### src/rtl/button_decoder_pkg.sv
// Shared constants for the button decoder: hold FSM encoding,
// counter width and parameter defaults.
package button_decoder_pkg;

    localparam int unsigned CNT_W = 16;

    localparam logic [1:0] ST_IDLE    = 2'd0;
    localparam logic [1:0] ST_PRESSED = 2'd1;
    localparam logic [1:0] ST_HELD    = 2'd2;

    localparam int unsigned DEF_NUM_BTN      = 4;
    localparam int unsigned DEF_DEBOUNCE     = 20;
    localparam int unsigned DEF_LONG_TICKS   = 100;
    localparam int unsigned DEF_REPEAT_TICKS = 25;

endpackage

### src/rtl/button_decoder_if.sv
// Button pins, time base and per-channel event outputs.
// master drives pins/tick, slave is the decoder.
interface button_decoder_if
    import button_decoder_pkg::*;
#(
    parameter int unsigned NUM_BTN = DEF_NUM_BTN
) ();

    logic               tick;
    logic [NUM_BTN-1:0] btn_raw;
    logic [NUM_BTN-1:0] level_o;
    logic [NUM_BTN-1:0] press_o;
    logic [NUM_BTN-1:0] short_o;
    logic [NUM_BTN-1:0] long_o;
    logic [NUM_BTN-1:0] repeat_o;

    modport master (
        output tick,
        output btn_raw,
        input  level_o,
        input  press_o,
        input  short_o,
        input  long_o,
        input  repeat_o
    );

    modport slave (
        input  tick,
        input  btn_raw,
        output level_o,
        output press_o,
        output short_o,
        output long_o,
        output repeat_o
    );

endinterface

### src/rtl/button_decoder_channel.sv
// One button channel: 2-flop synchronizer, debounce counter
// and press/short/long/repeat hold FSM.
module button_channel
    import button_decoder_pkg::*;
#(
    parameter int unsigned DEBOUNCE_TICKS = DEF_DEBOUNCE,
    parameter int unsigned LONG_TICKS     = DEF_LONG_TICKS,
    parameter int unsigned REPEAT_TICKS   = DEF_REPEAT_TICKS
) (
    input  logic clk,
    input  logic rst,
    input  logic i_tick,
    input  logic i_raw,
    output logic o_level,
    output logic o_press,
    output logic o_short,
    output logic o_long,
    output logic o_repeat
);

    localparam logic [CNT_W-1:0] DB_CNT   = CNT_W'(DEBOUNCE_TICKS);
    localparam logic [CNT_W-1:0] LONG_CNT = CNT_W'(LONG_TICKS);
    localparam logic [CNT_W-1:0] REP_CNT  = CNT_W'(REPEAT_TICKS);
    localparam logic [CNT_W-1:0] ONE      = CNT_W'(1);

    logic             r_s1;
    logic             r_s2;
    logic             r_level;
    logic             r_press;
    logic             r_short;
    logic             r_long;
    logic             r_rep;
    logic [CNT_W-1:0] r_db;
    logic [CNT_W-1:0] r_hold;
    logic [CNT_W-1:0] r_rpt;
    logic [1:0]       r_state;

    logic             w_diff;
    logic             w_flip;
    logic             w_rise;
    logic             w_fall;
    logic [CNT_W-1:0] w_hold_nx;
    logic [CNT_W-1:0] w_rpt_nx;

    // Threshold match toggles the level without waiting for a tick,
    // which gives DEBOUNCE_TICKS=0 its one-cycle follow behaviour.
    assign w_diff    = r_s2 != r_level;
    assign w_flip    = w_diff && (r_db == DB_CNT);
    assign w_rise    = w_flip && !r_level;
    assign w_fall    = w_flip && r_level;
    assign w_hold_nx = r_hold + ONE;
    assign w_rpt_nx  = r_rpt + ONE;

    always_ff @(posedge clk) begin
        if (rst) begin
            r_s1    <= 1'b0;
            r_s2    <= 1'b0;
            r_level <= 1'b0;
            r_press <= 1'b0;
            r_short <= 1'b0;
            r_long  <= 1'b0;
            r_rep   <= 1'b0;
            r_db    <= '0;
            r_hold  <= '0;
            r_rpt   <= '0;
            r_state <= ST_IDLE;
        end else begin
            r_s1    <= i_raw;
            r_s2    <= r_s1;
            r_press <= 1'b0;
            r_short <= 1'b0;
            r_long  <= 1'b0;
            r_rep   <= 1'b0;

            if (!w_diff) begin
                r_db <= '0;
            end else if (w_flip) begin
                r_db    <= '0;
                r_level <= !r_level;
            end else if (i_tick) begin
                r_db <= r_db + ONE;
            end

            // A release always beats a long/repeat threshold.
            unique case (r_state)
                ST_IDLE: begin
                    if (w_rise) begin
                        r_press <= 1'b1;
                        r_hold  <= '0;
                        r_state <= ST_PRESSED;
                    end
                end
                ST_PRESSED: begin
                    if (w_fall) begin
                        r_short <= 1'b1;
                        r_state <= ST_IDLE;
                    end else if (i_tick) begin
                        if (w_hold_nx == LONG_CNT) begin
                            r_long  <= 1'b1;
                            r_rpt   <= '0;
                            r_state <= ST_HELD;
                        end else begin
                            r_hold <= w_hold_nx;
                        end
                    end
                end
                ST_HELD: begin
                    if (w_fall) begin
                        r_state <= ST_IDLE;
                    end else if (i_tick) begin
                        if (w_rpt_nx == REP_CNT) begin
                            r_rep <= 1'b1;
                            r_rpt <= '0;
                        end else begin
                            r_rpt <= w_rpt_nx;
                        end
                    end
                end
                default: begin
                    r_state <= ST_IDLE;
                end
            endcase
        end
    end

    assign o_level  = r_level;
    assign o_press  = r_press;
    assign o_short  = r_short;
    assign o_long   = r_long;
    assign o_repeat = r_rep;

endmodule

### src/rtl/button_decoder.sv
// Multi-channel button decoder: NUM_BTN independent
// button_channel instances behind one interface.
module button_decoder
    import button_decoder_pkg::*;
#(
    parameter int unsigned NUM_BTN        = DEF_NUM_BTN,
    parameter int unsigned DEBOUNCE_TICKS = DEF_DEBOUNCE,
    parameter int unsigned LONG_TICKS     = DEF_LONG_TICKS,
    parameter int unsigned REPEAT_TICKS   = DEF_REPEAT_TICKS
) (
    input  logic              clk,
    input  logic              rst,
    button_decoder_if.slave   bus
);

    logic [NUM_BTN-1:0] w_level;
    logic [NUM_BTN-1:0] w_press;
    logic [NUM_BTN-1:0] w_short;
    logic [NUM_BTN-1:0] w_long;
    logic [NUM_BTN-1:0] w_repeat;

    for (genvar i = 0; i < int'(NUM_BTN); i++) begin : g_ch
        button_channel #(
            .DEBOUNCE_TICKS (DEBOUNCE_TICKS),
            .LONG_TICKS     (LONG_TICKS),
            .REPEAT_TICKS   (REPEAT_TICKS)
        ) u_ch (
            .clk      (clk),
            .rst      (rst),
            .i_tick   (bus.tick),
            .i_raw    (bus.btn_raw[i]),
            .o_level  (w_level[i]),
            .o_press  (w_press[i]),
            .o_short  (w_short[i]),
            .o_long   (w_long[i]),
            .o_repeat (w_repeat[i])
        );
    end

    assign bus.level_o  = w_level;
    assign bus.press_o  = w_press;
    assign bus.short_o  = w_short;
    assign bus.long_o   = w_long;
    assign bus.repeat_o = w_repeat;

endmodule

### src/flat_wrapper.sv
// flat-port wrapper written by rule: the top's interface ports become plain ports
module button_decoder_flat import button_decoder_pkg::*;
#(
    parameter int unsigned NUM_BTN        = DEF_NUM_BTN,
    parameter int unsigned DEBOUNCE_TICKS = DEF_DEBOUNCE,
    parameter int unsigned LONG_TICKS     = DEF_LONG_TICKS,
    parameter int unsigned REPEAT_TICKS   = DEF_REPEAT_TICKS
)
  (clk, rst, bus_tick, bus_btn_raw, bus_level_o, bus_press_o, bus_short_o, bus_long_o, bus_repeat_o);
  button_decoder_if #(.NUM_BTN(NUM_BTN)) bus_i ();
  input  logic clk;
  input  logic rst;
  input wire logic [$bits(bus_i.tick)-1:0] bus_tick;
  input wire logic [$bits(bus_i.btn_raw)-1:0] bus_btn_raw;
  output wire logic [$bits(bus_i.level_o)-1:0] bus_level_o;
  output wire logic [$bits(bus_i.press_o)-1:0] bus_press_o;
  output wire logic [$bits(bus_i.short_o)-1:0] bus_short_o;
  output wire logic [$bits(bus_i.long_o)-1:0] bus_long_o;
  output wire logic [$bits(bus_i.repeat_o)-1:0] bus_repeat_o;
  assign bus_i.tick = bus_tick;
  assign bus_i.btn_raw = bus_btn_raw;
  assign bus_level_o = bus_i.level_o;
  assign bus_press_o = bus_i.press_o;
  assign bus_short_o = bus_i.short_o;
  assign bus_long_o = bus_i.long_o;
  assign bus_repeat_o = bus_i.repeat_o;
  button_decoder #(.NUM_BTN(NUM_BTN), .DEBOUNCE_TICKS(DEBOUNCE_TICKS), .LONG_TICKS(LONG_TICKS), .REPEAT_TICKS(REPEAT_TICKS)) u_core (.clk(clk), .rst(rst), .bus(bus_i));
endmodule
### config.mk
export PLATFORM = ihp-sg13g2
export DESIGN_NAME = button_decoder_flat
export DESIGN_NICKNAME = d
export VERILOG_FILES = /design/src/rtl/button_decoder_pkg.sv /design/src/rtl/button_decoder_if.sv /design/src/rtl/button_decoder_channel.sv /design/src/rtl/button_decoder.sv /design/src/flat_wrapper.sv
export SDC_FILE = /design/constraint.sdc
export NUM_CORES = 1
export LEC_CHECK = 0
export ABC_CLOCK_PERIOD_IN_PS = 3200
export BUFFER_PORTS_ARGS = -buffer_cell sg13g2_buf_2
export CAP_MARGIN = 20
export CORE_UTILIZATION = 45
export CTS_CLUSTER_SIZE = 8
export DETAILED_ROUTE_END_ITERATION = 10
export SETUP_SLACK_MARGIN = 0.02
export SYNTH_ARGS = -nofsm -noshare
export SYNTH_HDL_FRONTEND = slang
export SYNTH_HIERARCHICAL = 1
export SYNTH_SLANG_ARGS = --single-unit
### constraint.sdc
create_clock -name clk -period 3.2 [get_ports clk]
set_clock_uncertainty 0.2 [all_clocks]
set_input_delay 0.32 -clock clk [delete_from_list [all_inputs] [get_ports clk]]
set_output_delay 0.32 -clock clk [all_outputs]
set_load 0.05 [all_outputs]
## Yosys cells after proc, flatten, opt, wreduce, memory -nomap -nowiden

Index checks and enable logic that the tools add are counted.

- Bits in read-only memories: 0
- Latch bits: 0
- Memories kept: 0
- Flip-flop bits (word level): 228
- Output and inout port bits: 20
- Bits of input ports: 7
- Bits in writable memories: 0
- Logic and storage cells: 289

- $mul: 0
- Bitwise logic cells: 17
- Shifts and indexed selects: 0
- Reduce and logical (&&, ||, !) cells: 64
- Magnitude comparators: 0
- Divide/modulo/power cells: 0
- Equal/unequal tests: 64
- $add $sub $neg: 12
- Multiplexer cells: 88

Operators by type and width:

| cell | number |
|---|---|
| two-way mux 16 bit | 40 |
| case mux 16 bit (2 select lines) | 8 |
| adder 16 x 1 -> 16 bit (second input constant) | 12 |
| == test 16 x 5 -> 1 bit (second input constant) | 8 |
| == test 16 x 7 -> 1 bit (second input constant) | 4 |
| inequality test 2 bit (second input constant) | 32 |
| two-way mux 2 bit | 20 |
| OR reduction 4 bit | 8 |
| inequality test 3 bit (second input constant) | 8 |
| case mux 2 bit (3 select lines) | 4 |
| AND reduction 6 bit | 4 |
| AND reduction 5 bit | 4 |
| inverter 1 bit | 17 |
| two-way mux 1 bit | 16 |
| AND reduction 4 bit | 4 |
| nonzero test 2 bit | 8 |
| OR reduction 2 bit | 8 |
| logical AND 1 bit | 12 |
| OR reduction 3 bit | 4 |
| == test 2 x 1 -> 1 bit (second input constant) | 4 |
| == test 2 bit (second input constant) | 4 |
| zero test 2 bit | 4 |
| AND reduction 2 bit | 4 |
| zero test 1 bit | 4 |
| inequality test 1 bit | 4 |

## Longest topological paths before layout

Gate-level depths: netlist (run 1).

- Word-level depth: 6
- Mapped depth: 8

## Modules after synthesis

Netlist (run 1), hierarchy kept.

By module, submodules not included:

| module | times used | cells each | area each (um^2) | seq. area each (um^2) |
|---|---|---|---|---|
| button_channel at u_core.g_ch[0].u_ch ... | 2 | 363 | 5,864.1 | 2,792.4 |
| button_channel at u_core.g_ch[2].u_ch | 1 | 397 | 6,047.3 | 2,792.4 |
| button_channel at u_core.g_ch[3].u_ch | 1 | 374 | 5,840.5 | 2,792.4 |

## Worst setup path after synthesis (run 1)

Ideal clock, no wire load.

- Path type: input to register
- Start point: in bus_tick
- End point: reg u_core.g_ch[3].u_ch.r_db[14]
- Path slack: 1,479 ps
- Setup time: 122 ps
- Data arrival time: 1,399 ps
- Cell stages on the path: 7
- Path buffers: 1
- Cells stage by stage: buf_2 and4_1 nand4_1 nor3_1 nand4_1 xor2_1 nor2_1

RTL lines:

| item | line | text |
|---|---|---|
| from (decl) | flat_wrapper.sv:13 | `input wire logic [$bits(bus_i.tick)-1:0] bus_tick;` |
| to (signal assigned) | button_decoder_channel.sv:81 | `r_db <= r_db + ONE;` |
| to (decl) | button_decoder_channel.sv:33 | `logic [CNT_W-1:0] r_db;` |

## Worst setup path after layout (run 1)

- Start point: reg u_core.g_ch[3].u_ch.r_hold[0]
- End point: reg u_core.g_ch[3].u_ch.r_rpt[9]

- Longest elaborated chain between the ends: 4

Ends and longest elaborated chain:

| item | line | text |
|---|---|---|
| from (decl) | button_decoder_channel.sv:34 | `logic [CNT_W-1:0] r_hold;` |
| from (signal assigned) | button_decoder_channel.sv:103 | `r_hold <= w_hold_nx;` |
| adder 16 x 1 -> 16 bit | button_decoder_channel.sv:51 | `assign w_hold_nx = r_hold + ONE;` |
| == test 16 x 7 -> 1 bit | button_decoder_channel.sv:98 | `if (w_hold_nx == LONG_CNT) begin` |
| inequality test 2 bit (no source line) | -- |  |
| AND reduction 6 bit (no source line) | -- |  |
| to (signal assigned) | button_decoder_channel.sv:115 | `r_rpt <= w_rpt_nx;` |
| to (decl) | button_decoder_channel.sv:35 | `logic [CNT_W-1:0] r_rpt;` |

No other way between the ends.
A chain may end at the register's enable or synchronous reset.

==> results of run 1 <==
## worst max-delay path, cell delays in order (launching register included)
cell and delay [ns]:
sg13g2_dfrbpq_1 0.25, sg13g2_nand4_1 0.33, sg13g2_nor3_2 0.23, sg13g2_nand2b_1 0.12, sg13g2_a21oi_1 0.13, sg13g2_a221oi_1 0.43
sg13g2_buf_1 0.22, sg13g2_a21o_1 0.13
## registers in the layout (all words and copies together), names as in the netlist
signal,flops
u_core/g_ch.u_ch/o_level,4
u_core/g_ch.u_ch/o_long,4
u_core/g_ch.u_ch/o_press,4
u_core/g_ch.u_ch/o_repeat,4
u_core/g_ch.u_ch/o_short,4
u_core/g_ch.u_ch/r_db,64
u_core/g_ch.u_ch/r_hold,64
u_core/g_ch.u_ch/r_rpt,64
u_core/g_ch.u_ch/r_s1,4
u_core/g_ch.u_ch/r_s2,4
u_core/g_ch.u_ch/r_state,8
## cell families after synthesis
group	after synthesis	synth area share
AO/OA/AOI/OAI	279	0.125
XOR/XNOR	75	0.0461
buffers and inverters	134	0.0413
flip-flops	228	0.473
multiplexers	6	0.00469
other	4	0.00123
AND/OR/NAND/NOR	771	0.309
## cell usage in the layout, fill, tap and decap left out, types with 2 or more instances in the layout
cell type | synthesis | final
sg13g2_and2_1 | 36 | 36
sg13g2_nor2_2 | 2 | 2
sg13g2_nor2b_2 | 2 | 2
sg13g2_and3_1 | 21 | 21
sg13g2_a221oi_1 | 31 | 31
sg13g2_nor2_1 | 153 | 153
sg13g2_dfrbpq_1 | 228 | 228
sg13g2_xor2_1 | 39 | 39
sg13g2_or3_1 | 13 | 13
sg13g2_o21ai_1 | 85 | 85
sg13g2_nor4_1 | 42 | 42
sg13g2_nor2b_1 | 27 | 27
sg13g2_a22oi_1 | 6 | 6
sg13g2_nor3_2 | 2 | 2
sg13g2_xnor2_1 | 36 | 36
sg13g2_a21o_1 | 66 | 66
sg13g2_nor3_1 | 66 | 66
sg13g2_dlygate4sd3_1 | 0 | 4
sg13g2_or2_1 | 18 | 18
sg13g2_buf_16 | 0 | 32
sg13g2_a21oi_1 | 90 | 90
sg13g2_buf_1 | 36 | 62
sg13g2_nand2_1 | 121 | 121
sg13g2_mux2_1 | 5 | 5
sg13g2_inv_1 | 76 | 76
sg13g2_nand2b_1 | 42 | 42
sg13g2_nor4_2 | 20 | 20
sg13g2_buf_8 | 5 | 9
sg13g2_nand3_1 | 92 | 92
sg13g2_and4_1 | 12 | 12
sg13g2_or4_1 | 10 | 10
sg13g2_nand3b_1 | 14 | 14
sg13g2_nand4_1 | 78 | 78
sg13g2_tiehi | 4 | 228
sg13g2_buf_2 | 12 | 27
## synthesized netlist by cell type, types with 36 or more instances
cell type        instances  area (um^2)
sg13g2_nor4_1           42          457
sg13g2_a21oi_1          90          816
sg13g2_and2_1           36          327
sg13g2_dfrbpq_1        228        11200
sg13g2_nand2b_1         42          381
sg13g2_nor2_1          153         1110
sg13g2_nand2_1         121          878
sg13g2_a21o_1           66          838
sg13g2_xnor2_1          36          523
sg13g2_nand3_1          92          835
sg13g2_nor3_1           66          599
sg13g2_xor2_1           39          566
sg13g2_inv_1            76          414
sg13g2_buf_1            36          261
sg13g2_nand4_1          78          849
sg13g2_o21ai_1          85          771
## worst max path at each step
| stage | end | slack, ns | startpoint |
|---|---|---|---|
| finish | u_core/g_ch[3].u_ch/r_rpt[9] | 1.04 | u_core/g_ch[3].u_ch/r_hold[0] |
| global route | u_core/g_ch[3].u_ch/r_rpt[9] | 0.88 | u_core/g_ch[3].u_ch/r_hold[0] |
| CTS | u_core/g_ch[3].u_ch/r_rpt[9] | 1.05 | u_core/g_ch[3].u_ch/r_hold[0] |
| detailed placement | u_core/g_ch[3].u_ch/r_db[14] | 0.96 | bus_tick |
| global placement | u_core/g_ch[3].u_ch/r_db[15] | 1.03 | bus_tick |
| floorplan | u_core/g_ch[3].u_ch/r_db[14] | 1.48 | bus_tick |
## power by group through the flow
stage | Combinational (W) | Sequential, W | Clock, W
final | 0.0000910 | 0.00387 | 0.00251
after global routing | 0.000106 | 0.00387 | 0.00266
after CTS | 0.0000887 | 0.00387 | 0.00256
after detailed placement | 0.0000854 | 0.00390 | 0
after global placement | 0.0000851 | 0.00390 | 0
after floorplan | 0.0000655 | 0.00390 | 0
## layer usage
layer | part of all wire | GRT usage | up-vias
Metal5 | 0 | 0 | -
Metal4 | 0.017 | 0.00155 | 0
Metal3 | 0.44 | 0.116 | 146
Metal2 | 0.54 | 0.178 | 4911
Metal1 | - | - | 5881
## stage by stage
step                cell area, um^2  hold slack (ns)   util
floorplan                     25200           0.0464      -
global placement              25400           0.0492  0.490
detailed placement            25400           0.0486  0.490
CTS                           27100           0.0517  0.523
global route                  27100           0.0560  0.523
finish                        27100           0.0536  0.523
## cell type report
| class | instances | area (um^2) |
|---|---|---|
| clock inverter | 1 | 10.9 |
| sequential | 228 | 11200 |
| timing repair buffer | 93 | 760 |
| tie | 228 | 1650 |
| inverter | 76 | 414 |
| fill | 2968 | 24700 |
| clock buffer | 41 | 1660 |
| multi-input combinational | 1131 | 11400 |
==> run metrics, run 1 <==
status complete, no violations; worst-case clock buffer depth 3; max-cap violation count 0; worst hold path startpoint u_core/g_ch[2].u_ch/r_s1; vertical die dimension 264 um; Avg WL per Cell 21.1 um; total of flip-flops plus latches after synthesis 228; total CTS buffers 38; overflow left after global routing 0; total number of nets in the final design between 1,500 and 2,000; peak fanout along the critical path 8; fraction of power consumed by combinational cells 0.014; proportion of total power due to net switching 0.143; count of boundary I/O pins 27; detailed-routing iteration count for the pre-antenna-repair pass 5; Crit Path Category reg -> reg; HPWL after detailed placement 28,100 um; initial drt markers 534; first-pass GRT wire length 64,100 um; relative slew slack 0.807; detailed-routing wirelength on Metal2 20,600 um; pin count of the biggest net entering global routing 9; Synth-to-Final Area Change 14.8%; total length of routed Metal3 wires 16,800 um; shortest clock period the worst path allows after layout 2.16 ns; power spent charging and discharging nets 0.000927 W; antenna violations before repair 0; synthesized cell area 23,600 um^2; setup repair after global routing missed its margin no; endpoint of the worst-slack reg-to-reg timing path u_core/g_ch[3].u_ch/r_rpt[9]; number of H-tree branching levels 3; Min-Delay Endpoint u_core/g_ch[2].u_ch/r_s2; port buffer count 26; global-route usage over all layers 0.0723; worst endpoint data arrival time 2.14 ns; Total Neg Setup Slack 0 ns; post-CTS setup-driven buffer insertion count 0; Die Area 69,700 um^2; die span in x 264 um; Leak roughly 1600 nW; Metal4 routed wirelength 643 um; non-filler cells, final 1,798; worst reg-to-reg path cell count 7; proportion of power drawn by the clock network 0.388; Worst Setup Start Kind register; via density per instance 6.08; number of distinct library cells after synthesis 36; cell-internal power 0.00555 W; share of layout cells above drive strength 1 0.0539; R2R Path Start u_core/g_ch[3].u_ch/r_hold[0]; path category of the worst min-delay check reg -> reg; final count of pins violating max slew 0; Final Hold Violating Endpoints 0; clock transition at the registers of the reported paths about 0.03 ns; power after layout 0.00647 W; tap cell instance count 0; Final Setup Violations 0; slew at the pin closest to its max-slew limit 0.484 ns; pins over their fanout limit 0; number of buffers inserted by hold repair at cts 4; Clock Sink Count 228; Crit. End Element register; CTS tree built; flip-flop cell with the highest count after synthesis sg13g2_dfrbpq_1; RD Place Congestion 0.452; share of the cycle needed by the critical path after routing 0.675; DRC violation count after routing 0; Register-to-Register Setup Slack 1.04 ns; initial cell density of the core 0.456; worst voltage drop across the vdd grid 4480 uV; minimum setup slack after placement 0.961 ns; DRT Wirelength 38,000 um; Ant. Diodes 0; min setup slack post-route 1.04 ns; Clk Latency, worst-skew pair 0.29 ns; number of cell rows 60; cell count after synthesis 1,497; Synthesis Warnings 8; ANT nets after route 0; mean area per synthesized cell 15.8 um^2; total vias in the final route between 10,000 and 15,000; worst hold path cell count 1; post-cts resize count 0; clock root cell sg13g2_buf_8; area of the placeable core 51,800 um^2; placed instance count 1,752; via count of the first global-routing pass between 10,000 and 15,000; Pwr per Cell Area 239 nW/um^2; maximum clock frequency 463 MHz; sequential share of the synthesized area 0.473; data required time of the critical path 3.18 ns; sequential share of power 0.598
(Power assumes the default switching activity.)
==> run 2, diff against run 1 <==
--- a/config.mk
+++ b/config.mk
@@ -5,7 +5,8 @@
 export SDC_FILE = /design/constraint.sdc
 export NUM_CORES = 1
 export LEC_CHECK = 0
-export ABC_CLOCK_PERIOD_IN_PS = 3200
+export ABC_AREA = 1
+export ABC_CLOCK_PERIOD_IN_PS = 2110
 export BUFFER_PORTS_ARGS = -buffer_cell sg13g2_buf_2
 export CAP_MARGIN = 20
 export CORE_UTILIZATION = 45
==> constraint.sdc (replaced) <==
create_clock -name clk -period 2.11 [get_ports clk]
set_clock_uncertainty 0.2 [all_clocks]
set_input_delay 0.211 -clock clk [delete_from_list [all_inputs] [get_ports clk]]
set_output_delay 0.211 -clock clk [all_outputs]
set_load 0.05 [all_outputs]
==> run 2 against run 1 <==
The run now ends with setup timing unresolved. Power is 57% higher. Non-clock buffer count is 301 higher. Utilization increased by 7.0 points. Via count increased by 13%. Combinational power rose to 4.3 times the previous value. Largest cell class unchanged. Largest power group unchanged.
==> run metrics, run 2 <==
status finished with violations (was complete, no violations); violated checks setup timing; Clk Latency, worst-skew pair 0.29 ns (about the same); final count of pins violating max slew 0 (unchanged); Worst Setup Start Kind register (unchanged); antenna violations before repair 0 (unchanged); total of flip-flops plus latches after synthesis 228 (unchanged); number of cell rows 60 (unchanged); number of H-tree branching levels 3 (unchanged); Clock Sink Count 228 (unchanged); flip-flop cell with the highest count after synthesis sg13g2_dfrbpq_1 (unchanged); CTS tree built (unchanged); share of the cycle needed by the critical path after routing 1.12 (was 0.675); RD Place Congestion 0.455 (was 0.452); synthesized cell area 23,800 um^2 (was 23,600 um^2); initial cell density of the core 0.457 (was 0.456); global-route usage over all layers 0.0765 (was 0.0723); Final Hold Violating Endpoints 0 (unchanged); slew at the pin closest to its max-slew limit 0.290 ns (was 0.484 ns); number of distinct library cells after synthesis 31 (was 36); delay of the slowest cell on the worst path 0.19 ns (was 0.43 ns); Worst path most repeated cell sg13g2_nand2_2; share of layout cells above drive strength 1 0.169 (was 0.0539); sequential share of the synthesized area 0.470 (was 0.473); proportion of total power due to net switching 0.154 (was 0.143); most frequent cells after synthesis sg13g2_nand2_1 (312), sg13g2_dfrbpq_1 (228), sg13g2_nor2_1 (227) (was sg13g2_dfrbpq_1 (228), sg13g2_nor2_1 (153), sg13g2_nand2_1 (121)); worst endpoint data arrival time 2.34 ns (was 2.14 ns); final non-filler cell area 30,900 um^2 (was 27,100 um^2); DRC violation count after routing 0 (unchanged); non-filler cells, final 2,340 (was 1,798); Ant. Diodes 0 (unchanged); via count of the first global-routing pass 12,000 (was 11,000); Synth-to-Final Area Change 29.8% (was 14.8%); Crit. End Element register (unchanged); total CTS buffers 38 (unchanged); Synthesis Warnings 8 (unchanged); peak fanout along the critical path 4 (was 8); cell with the most instances after synthesis sg13g2_nand2_1 (was sg13g2_dfrbpq_1); ANT nets after route 0 (unchanged); worst-case clock buffer depth 3 (unchanged); cell count after synthesis 1,726 (was 1,497); mean area per synthesized cell 13.8 um^2 (was 15.8 um^2); most area-consuming cells after synthesis sg13g2_dfrbpq_1 (47%), sg13g2_nand2_1 (9.5%), sg13g2_nor2_1 (6.9%) (was sg13g2_dfrbpq_1 (47%), sg13g2_nor2_1 (4.7%), sg13g2_nand2_1 (3.7%)); sequential share of power 0.586 (was 0.598); total number of nets in the final design 2,345 (was 1,803); Die Area 70,200 um^2 (was 69,700 um^2); DP Area 26,800 um^2 (was 25,400 um^2); Final Setup Violations 115 (was 0); largest registers u_core/g_ch.u_ch/r_db x64, u_core/g_ch.u_ch/r_hold x64, u_core/g_ch.u_ch/r_rpt x64 (unchanged); initial drt markers 557 (was 534); first-pass GRT wire length 67,900 um (was 64,100 um); clock transition at the registers of the reported paths 0.03 ns (about the same); HPWL after detailed placement 28,100 um (about the same); placed instance count 2,125 (was 1,752); leading area contributor after synthesis sg13g2_dfrbpq_1 (unchanged); detailed-routing iteration count for the pre-antenna-repair pass 4 (was 5); commonest cells after routing, fill and taps aside sg13g2_buf_1 (302), sg13g2_nand2_1 (244), sg13g2_tiehi (228) (was sg13g2_dfrbpq_1 (228), sg13g2_tiehi (228), sg13g2_nor2_1 (153)); most frequent standard cell in the layout excluding fill and tap cells sg13g2_buf_1; port buffer count 26 (unchanged); Crit Path Category reg -> reg (unchanged); cell-internal power 0.00860 W (was 0.00555 W); portion of synthesized cell area occupied by the leading cell type 0.470 (was 0.473); utilization after layout 0.593 (was 0.523); clock root cell sg13g2_buf_8 (unchanged); critical-path cell with the highest stage delay sg13g2_dfrbpq_2 (was sg13g2_a221oi_1); proportion of power drawn by the clock network 0.375 (was 0.388); min setup slack post-route -0.262 ns (was 1.04 ns); shortest clock period the worst path allows after layout 2.37 ns (was 2.16 ns); Leak 1480 nW (was 1650 nW); fraction of power consumed by combinational cells 0.039 (was 0.014); area of the multi-input gates 11,600 um^2 (was 11,400 um^2); DRT Wirelength 42,000 um (was 38,000 um); vertical die dimension 265 um (was 264 um); total vias in the final route 12,300 (was 10,900); data required time of the critical path 2.07 ns (was 3.18 ns); via density per instance 5.27 (was 6.08); critical path cell sequence nand2_2 -> nor3_2 -> nand3_1 -> nor3_2 -> buf_1 -> nand4_1 -> nor3_2 -> nand3_1 -> buf_1 -> xor2_1 -> nand3_1 -> buf_2 -> nand2_2 -> nand2_2 -> buf_8 -> nand2_2 -> nor2b_2 (was nand4_1 -> nor3_2 -> nand2b_1 -> a21oi_1 -> a221oi_1 -> buf_1 -> a21o_1); die span in x 265 um (was 264 um); max-cap violation count 0 (unchanged); relative slew slack 0.884 (was 0.807); pins over their fanout limit 0 (unchanged); pin count of the biggest net entering global routing 9 (unchanged); maximum clock frequency 422 MHz (was 463 MHz); tap cell instance count 0 (unchanged); Pwr per Cell Area 329 nW/um^2 (was 239 nW/um^2); Avg WL per Cell 17.9 um (was 21.1 um); count of boundary I/O pins 27 (unchanged); Sequential cell area 11,200 um^2 (about the same); area of the placeable core 52,000 um^2 (was 51,800 um^2); overflow left after global routing 0 (unchanged); worst voltage drop across the vdd grid 9020 uV (was 4480 uV); Fillers 2,844 (was 2,968); power spent charging and discharging nets 0.00156 W (was 0.000927 W); setup repair after global routing missed its margin yes (was no); path category of the worst min-delay check reg -> reg (unchanged)
==> run 2: worst max-delay path, delay by kind of cell, from the launching register on <==
kind                   cells  cell delay [ns]
AND/OR/NAND/NOR           12             1.34
buffers and inverters      4             0.41
XOR/XNOR                   1             0.09
flip-flops                 1             0.19
==> run 2: cells by family (layout without fill, tap and decap cells) <==
| kind of cell | count (synthesis) | in the layout | share of synthesized area |
|---|---|---|---|
| AOI/OAI and AO/OA | 110 | 110 | 0.0444 |
| xor gates and xnor gates | 59 | 59 | 0.0360 |
| buffers and inverters | 258 | 648 | 0.0657 |
| DFF | 228 | 228 | 0.470 |
| other | 4 | 228 | 0.00122 |
| and+or+nand+nor | 1067 | 1067 | 0.383 |
==> run 2: repair_timing <==
item / 4_1_cts / 5_1_grt
hold endpoints to repair: 4 / 0
hold buffers: 4 / 0
setup endpoints to repair: 118 / 151
pin swaps: 41 / 101
gates resized for setup: 88 / 163
setup buffers: 159 / 60
==> run 2: metal layers <==
layer / up-vias / wire (um) / global-route usage
Metal1: 6740 / - / -
Metal4: 0 / 1500 / 0.00197
Metal3: 249 / 16700 / 0.116
Metal2: 5335 / 23800 / 0.197
Metal5: - / 0 / 0
==> run 2: path summary, 6_finish.rpt <==
check                                               endpoint                     startpoint  slack (ns)  cells after the start
worst max-delay path            u_core/g_ch[0].u_ch/r_rpt[8]  u_core/g_ch[0].u_ch/r_hold[1]       -0.26                     17
worst min-delay path                u_core/g_ch[2].u_ch/r_s2       u_core/g_ch[2].u_ch/r_s1        0.06                      1
worst max register to register  u_core/g_ch[0].u_ch/r_rpt[8]  u_core/g_ch[0].u_ch/r_hold[1]       -0.26                     17
worst min register to register      u_core/g_ch[2].u_ch/r_s2       u_core/g_ch[2].u_ch/r_s1        0.06                      1
==> run 2: final cells by class <==
type                       instances  share of cell area
inverter                         212              0.0382
multi-input combinational       1236               0.377
clock inverter                     1            0.000353
timing repair buffer             394               0.114
tie                              228              0.0536
sequential                       228               0.363
clock buffer                      41              0.0539
==> run 2: power by group through the flow <==
| stage | registers [W] | clock network (W) | logic (W) |
|---|---|---|---|
| after CTS | 0.00595 | 0.00390 | 0.000374 |
| final | 0.00595 | 0.00382 | 0.000395 |
| after global routing | 0.00595 | 0.00406 | 0.000445 |
| after floorplan | 0.00599 | 0 | 0.000262 |
| after global placement | 0.00600 | 0 | 0.000343 |
| after detailed placement | 0.00600 | 0 | 0.000349 |
==> run 2: per-stage QoR <==
step | hold slack, ns | setup TNS, ns | total power [W] | setup WS, ns
global placement | 0.0481 | -1.75 | 0.00634 | -0.0909
detailed placement | 0.0514 | -4.94 | 0.00635 | -0.144
finish | 0.0565 | -16.37 | 0.0102 | -0.262
floorplan | 0.0464 | 0 | 0.00625 | 0.0857
global route | 0.0676 | -37.38 | 0.0105 | -0.397
CTS | 0.0578 | -4.10 | 0.0102 | -0.108
==> run 3, diff against run 2 <==
--- a/config.mk
+++ b/config.mk
@@ -5,11 +5,11 @@
 export SDC_FILE = /design/constraint.sdc
 export NUM_CORES = 1
 export LEC_CHECK = 0
-export ABC_AREA = 1
+export ABC_AREA = 0
 export ABC_CLOCK_PERIOD_IN_PS = 2110
 export BUFFER_PORTS_ARGS = -buffer_cell sg13g2_buf_2
 export CAP_MARGIN = 20
-export CORE_UTILIZATION = 45
+export CORE_UTILIZATION = 35
 export CTS_CLUSTER_SIZE = 8
 export DETAILED_ROUTE_END_ITERATION = 10
 export SETUP_SLACK_MARGIN = 0.02
==> run 3 against run 2 <==
The run now ends clean. Sequential power fell by 1%. Die area increased by 24%. Sequential cell count is the same. Worst setup slack better by 0.48 ns. Routed wire length shrank 5.7%. Critical path type unchanged. Largest power group unchanged.
==> run metrics, run 3 (same netlist as run 1, synthesis figures left out) <==
slew at the pin closest to its max-slew limit 0.532 ns (was 0.290 ns); placed instance count 1,778 (was 2,125); peak fanout along the critical path 8 (was 4); worst reg-to-reg path cell count 7 (was 17); share of layout cells above drive strength 1 0.0548 (was 0.169); initial drt markers 610 (was 557); non-filler cells, final 1,824 (was 2,340); Final Hold Violating Endpoints 0 (unchanged); worst-case clock buffer depth 3 (unchanged); via count of the first global-routing pass 11,300 (was 12,000); worst hold path cell count 3 (was 1); Synth-to-Final Area Change 15.6% (was 29.8%); number of H-tree branching levels 3 (unchanged); worst setup path startpoint u_core/g_ch[1].u_ch/r_hold[3] (was u_core/g_ch[0].u_ch/r_hold[1]); via density per instance 6.11 (was 5.27); Worst Setup Start Kind register (unchanged); Crit Path Category reg -> reg (unchanged); max-cap violation count 0 (unchanged); worst endpoint data arrival time 1.87 ns (was 2.34 ns); status complete, no violations (was finished with violations); Ant. Diodes 0 (unchanged); RD Place Congestion 0.448 (was 0.455); R2R Path Start u_core/g_ch[1].u_ch/r_hold[3] (was u_core/g_ch[0].u_ch/r_hold[1]); commonest cells after routing, fill and taps aside sg13g2_dfrbpq_1 (228), sg13g2_tiehi (228), sg13g2_nor2_1 (153) (was sg13g2_buf_1 (302), sg13g2_nand2_1 (244), sg13g2_tiehi (228)); Total Neg Setup Slack 0 ns (was -16.37 ns); maximum clock frequency 529 MHz (was 422 MHz); initial cell density of the core 0.354 (was 0.457); count of boundary I/O pins 27 (unchanged); relative slew slack 0.788 (was 0.884); CTS tree built (unchanged); clock root cell sg13g2_buf_8 (unchanged); largest registers u_core/g_ch.u_ch/r_db x64, u_core/g_ch.u_ch/r_hold x64, u_core/g_ch.u_ch/r_rpt x64 (unchanged); first-pass GRT wire length 66,200 um (was 67,900 um); Clk Latency, worst-skew pair 0.29 ns (about the same); post-CTS setup-driven buffer insertion count 0 (was 159); Avg WL per Cell 21.7 um (was 17.9 um); utilization after layout 0.410 (was 0.593); total number of nets in the final design 1,829 (was 2,345); data required time of the critical path 2.09 ns (was 2.07 ns); Pwr per Cell Area 360 nW/um^2 (was 329 nW/um^2); antenna violations before repair 0 (unchanged); setup repair after global routing missed its margin no (was yes); Min-Delay Endpoint u_core/g_ch[1].u_ch/r_hold[15] (was u_core/g_ch[2].u_ch/r_s2); min setup slack post-route 0.220 ns (was -0.262 ns); final count of pins violating max slew 0 (unchanged); area of the placeable core 66,600 um^2 (was 52,000 um^2); number of buffers inserted by hold repair at cts 4 (unchanged); die span in x 295 um (was 265 um); ANT nets after route 0 (unchanged); number of cell rows 68 (was 60); Clock Sink Count 228 (unchanged); Crit. End Element register (unchanged); pin count of the biggest net entering global routing 9 (unchanged); endpoint of the worst-slack reg-to-reg timing path u_core/g_ch[1].u_ch/r_rpt[14] (was u_core/g_ch[0].u_ch/r_rpt[8]); worst hold path startpoint rst (was u_core/g_ch[2].u_ch/r_s1); pins over their fanout limit 0 (unchanged); post-cts resize count 0 (was 88); path category of the worst min-delay check in -> reg (was reg -> reg); vertical die dimension 295 um (was 265 um); Leak 2560 nW (was 1480 nW); DRC violation count after routing 0 (unchanged); global-route usage over all layers 0.0604 (was 0.0765); minimum setup slack after placement 0.234 ns (was -0.144 ns); total vias in the final route 11,200 (was 12,300); DRT Wirelength 39,600 um (was 42,000 um); shortest clock period the worst path allows after layout 1.89 ns (was 2.37 ns); port buffer count 26 (unchanged); detailed-routing iteration count for the pre-antenna-repair pass 5 (was 4); Final Setup Violations 0 (was 115); Fillers 4,132 (was 2,844); Die Area 86,900 um^2 (was 70,200 um^2); tap cell instance count 0 (unchanged); overflow left after global routing 0 (unchanged); share of the cycle needed by the critical path after routing 0.896 (was 1.12); HPWL after detailed placement 29,400 um (was 28,100 um); Register-to-Register Setup Slack 0.22 ns (was -0.26 ns); worst voltage drop across the vdd grid 6710 uV (was 9020 uV); total CTS buffers 38 (unchanged); clock transition at the registers of the reported paths 0.03 ns (about the same)
## run 3: worst max-delay path by stage
stage | slack [ns] | endpoint | depth (start not counted)
after global placement | 0.29 | u_core/g_ch[3].u_ch/r_db[14] | 7
final | 0.22 | u_core/g_ch[1].u_ch/r_rpt[14] | 7
after floorplan | 0.45 | u_core/g_ch[2].u_ch/r_hold[8] | 8
after global routing | 0.03 | u_core/g_ch[1].u_ch/r_rpt[12] | 7
after CTS | 0.21 | u_core/g_ch[1].u_ch/r_rpt[6] | 7
after detailed placement | 0.23 | u_core/g_ch[1].u_ch/r_rpt[8] | 7
## run 3: cell type report
cell class	count	area, um^2	area share
tie	228	1650	0.0606
multi-input combinational	1131	11400	0.419
clock inverter	1	10.9	0.000399
timing repair buffer	119	954	0.0349
sequential	228	11200	0.409
clock buffer	41	1660	0.0609
inverter	76	414	0.0151
## run 3: power by group
part / internal, W / switching, W
logic: 0.0000308 / 0.000110
clock network: 0.00252 / 0.00130
registers: 0.00586 / 0.00000405
## run 3: routing by layer
metal | vias to the layer above | part of all wire | wire [um] | GRT usage
Metal2 | 4968 | 0.54 | 21500 | 0.150
Metal5 | - | 0.000051 | 2 | 0
Metal1 | 5936 | - | - | -
Metal4 | 2 | 0.026 | 1040 | 0.000148
Metal3 | 245 | 0.43 | 17100 | 0.0965
## run 3: metrics by stage
step	cell area [um^2]	power [W]	hold WS (ns)
finish	27300	0.00983	0.0430
global route	27300	0.0101	0.0310
CTS	27300	0.00991	0.0134
detailed placement	25600	0.00605	0.0516
global placement	25600	0.00605	0.0489
floorplan	25200	0.00601	0.0464
## run 3: worst max-delay path, cell delays in order, from the launching register on
cell,delay [ns]
sg13g2_dfrbpq_1,0.24
sg13g2_nor3_1,0.18
sg13g2_and4_1,0.26
sg13g2_nand3_1,0.10
sg13g2_a221oi_1,0.35
sg13g2_nor2_2,0.16
sg13g2_buf_2,0.15
sg13g2_a21o_1,0.13
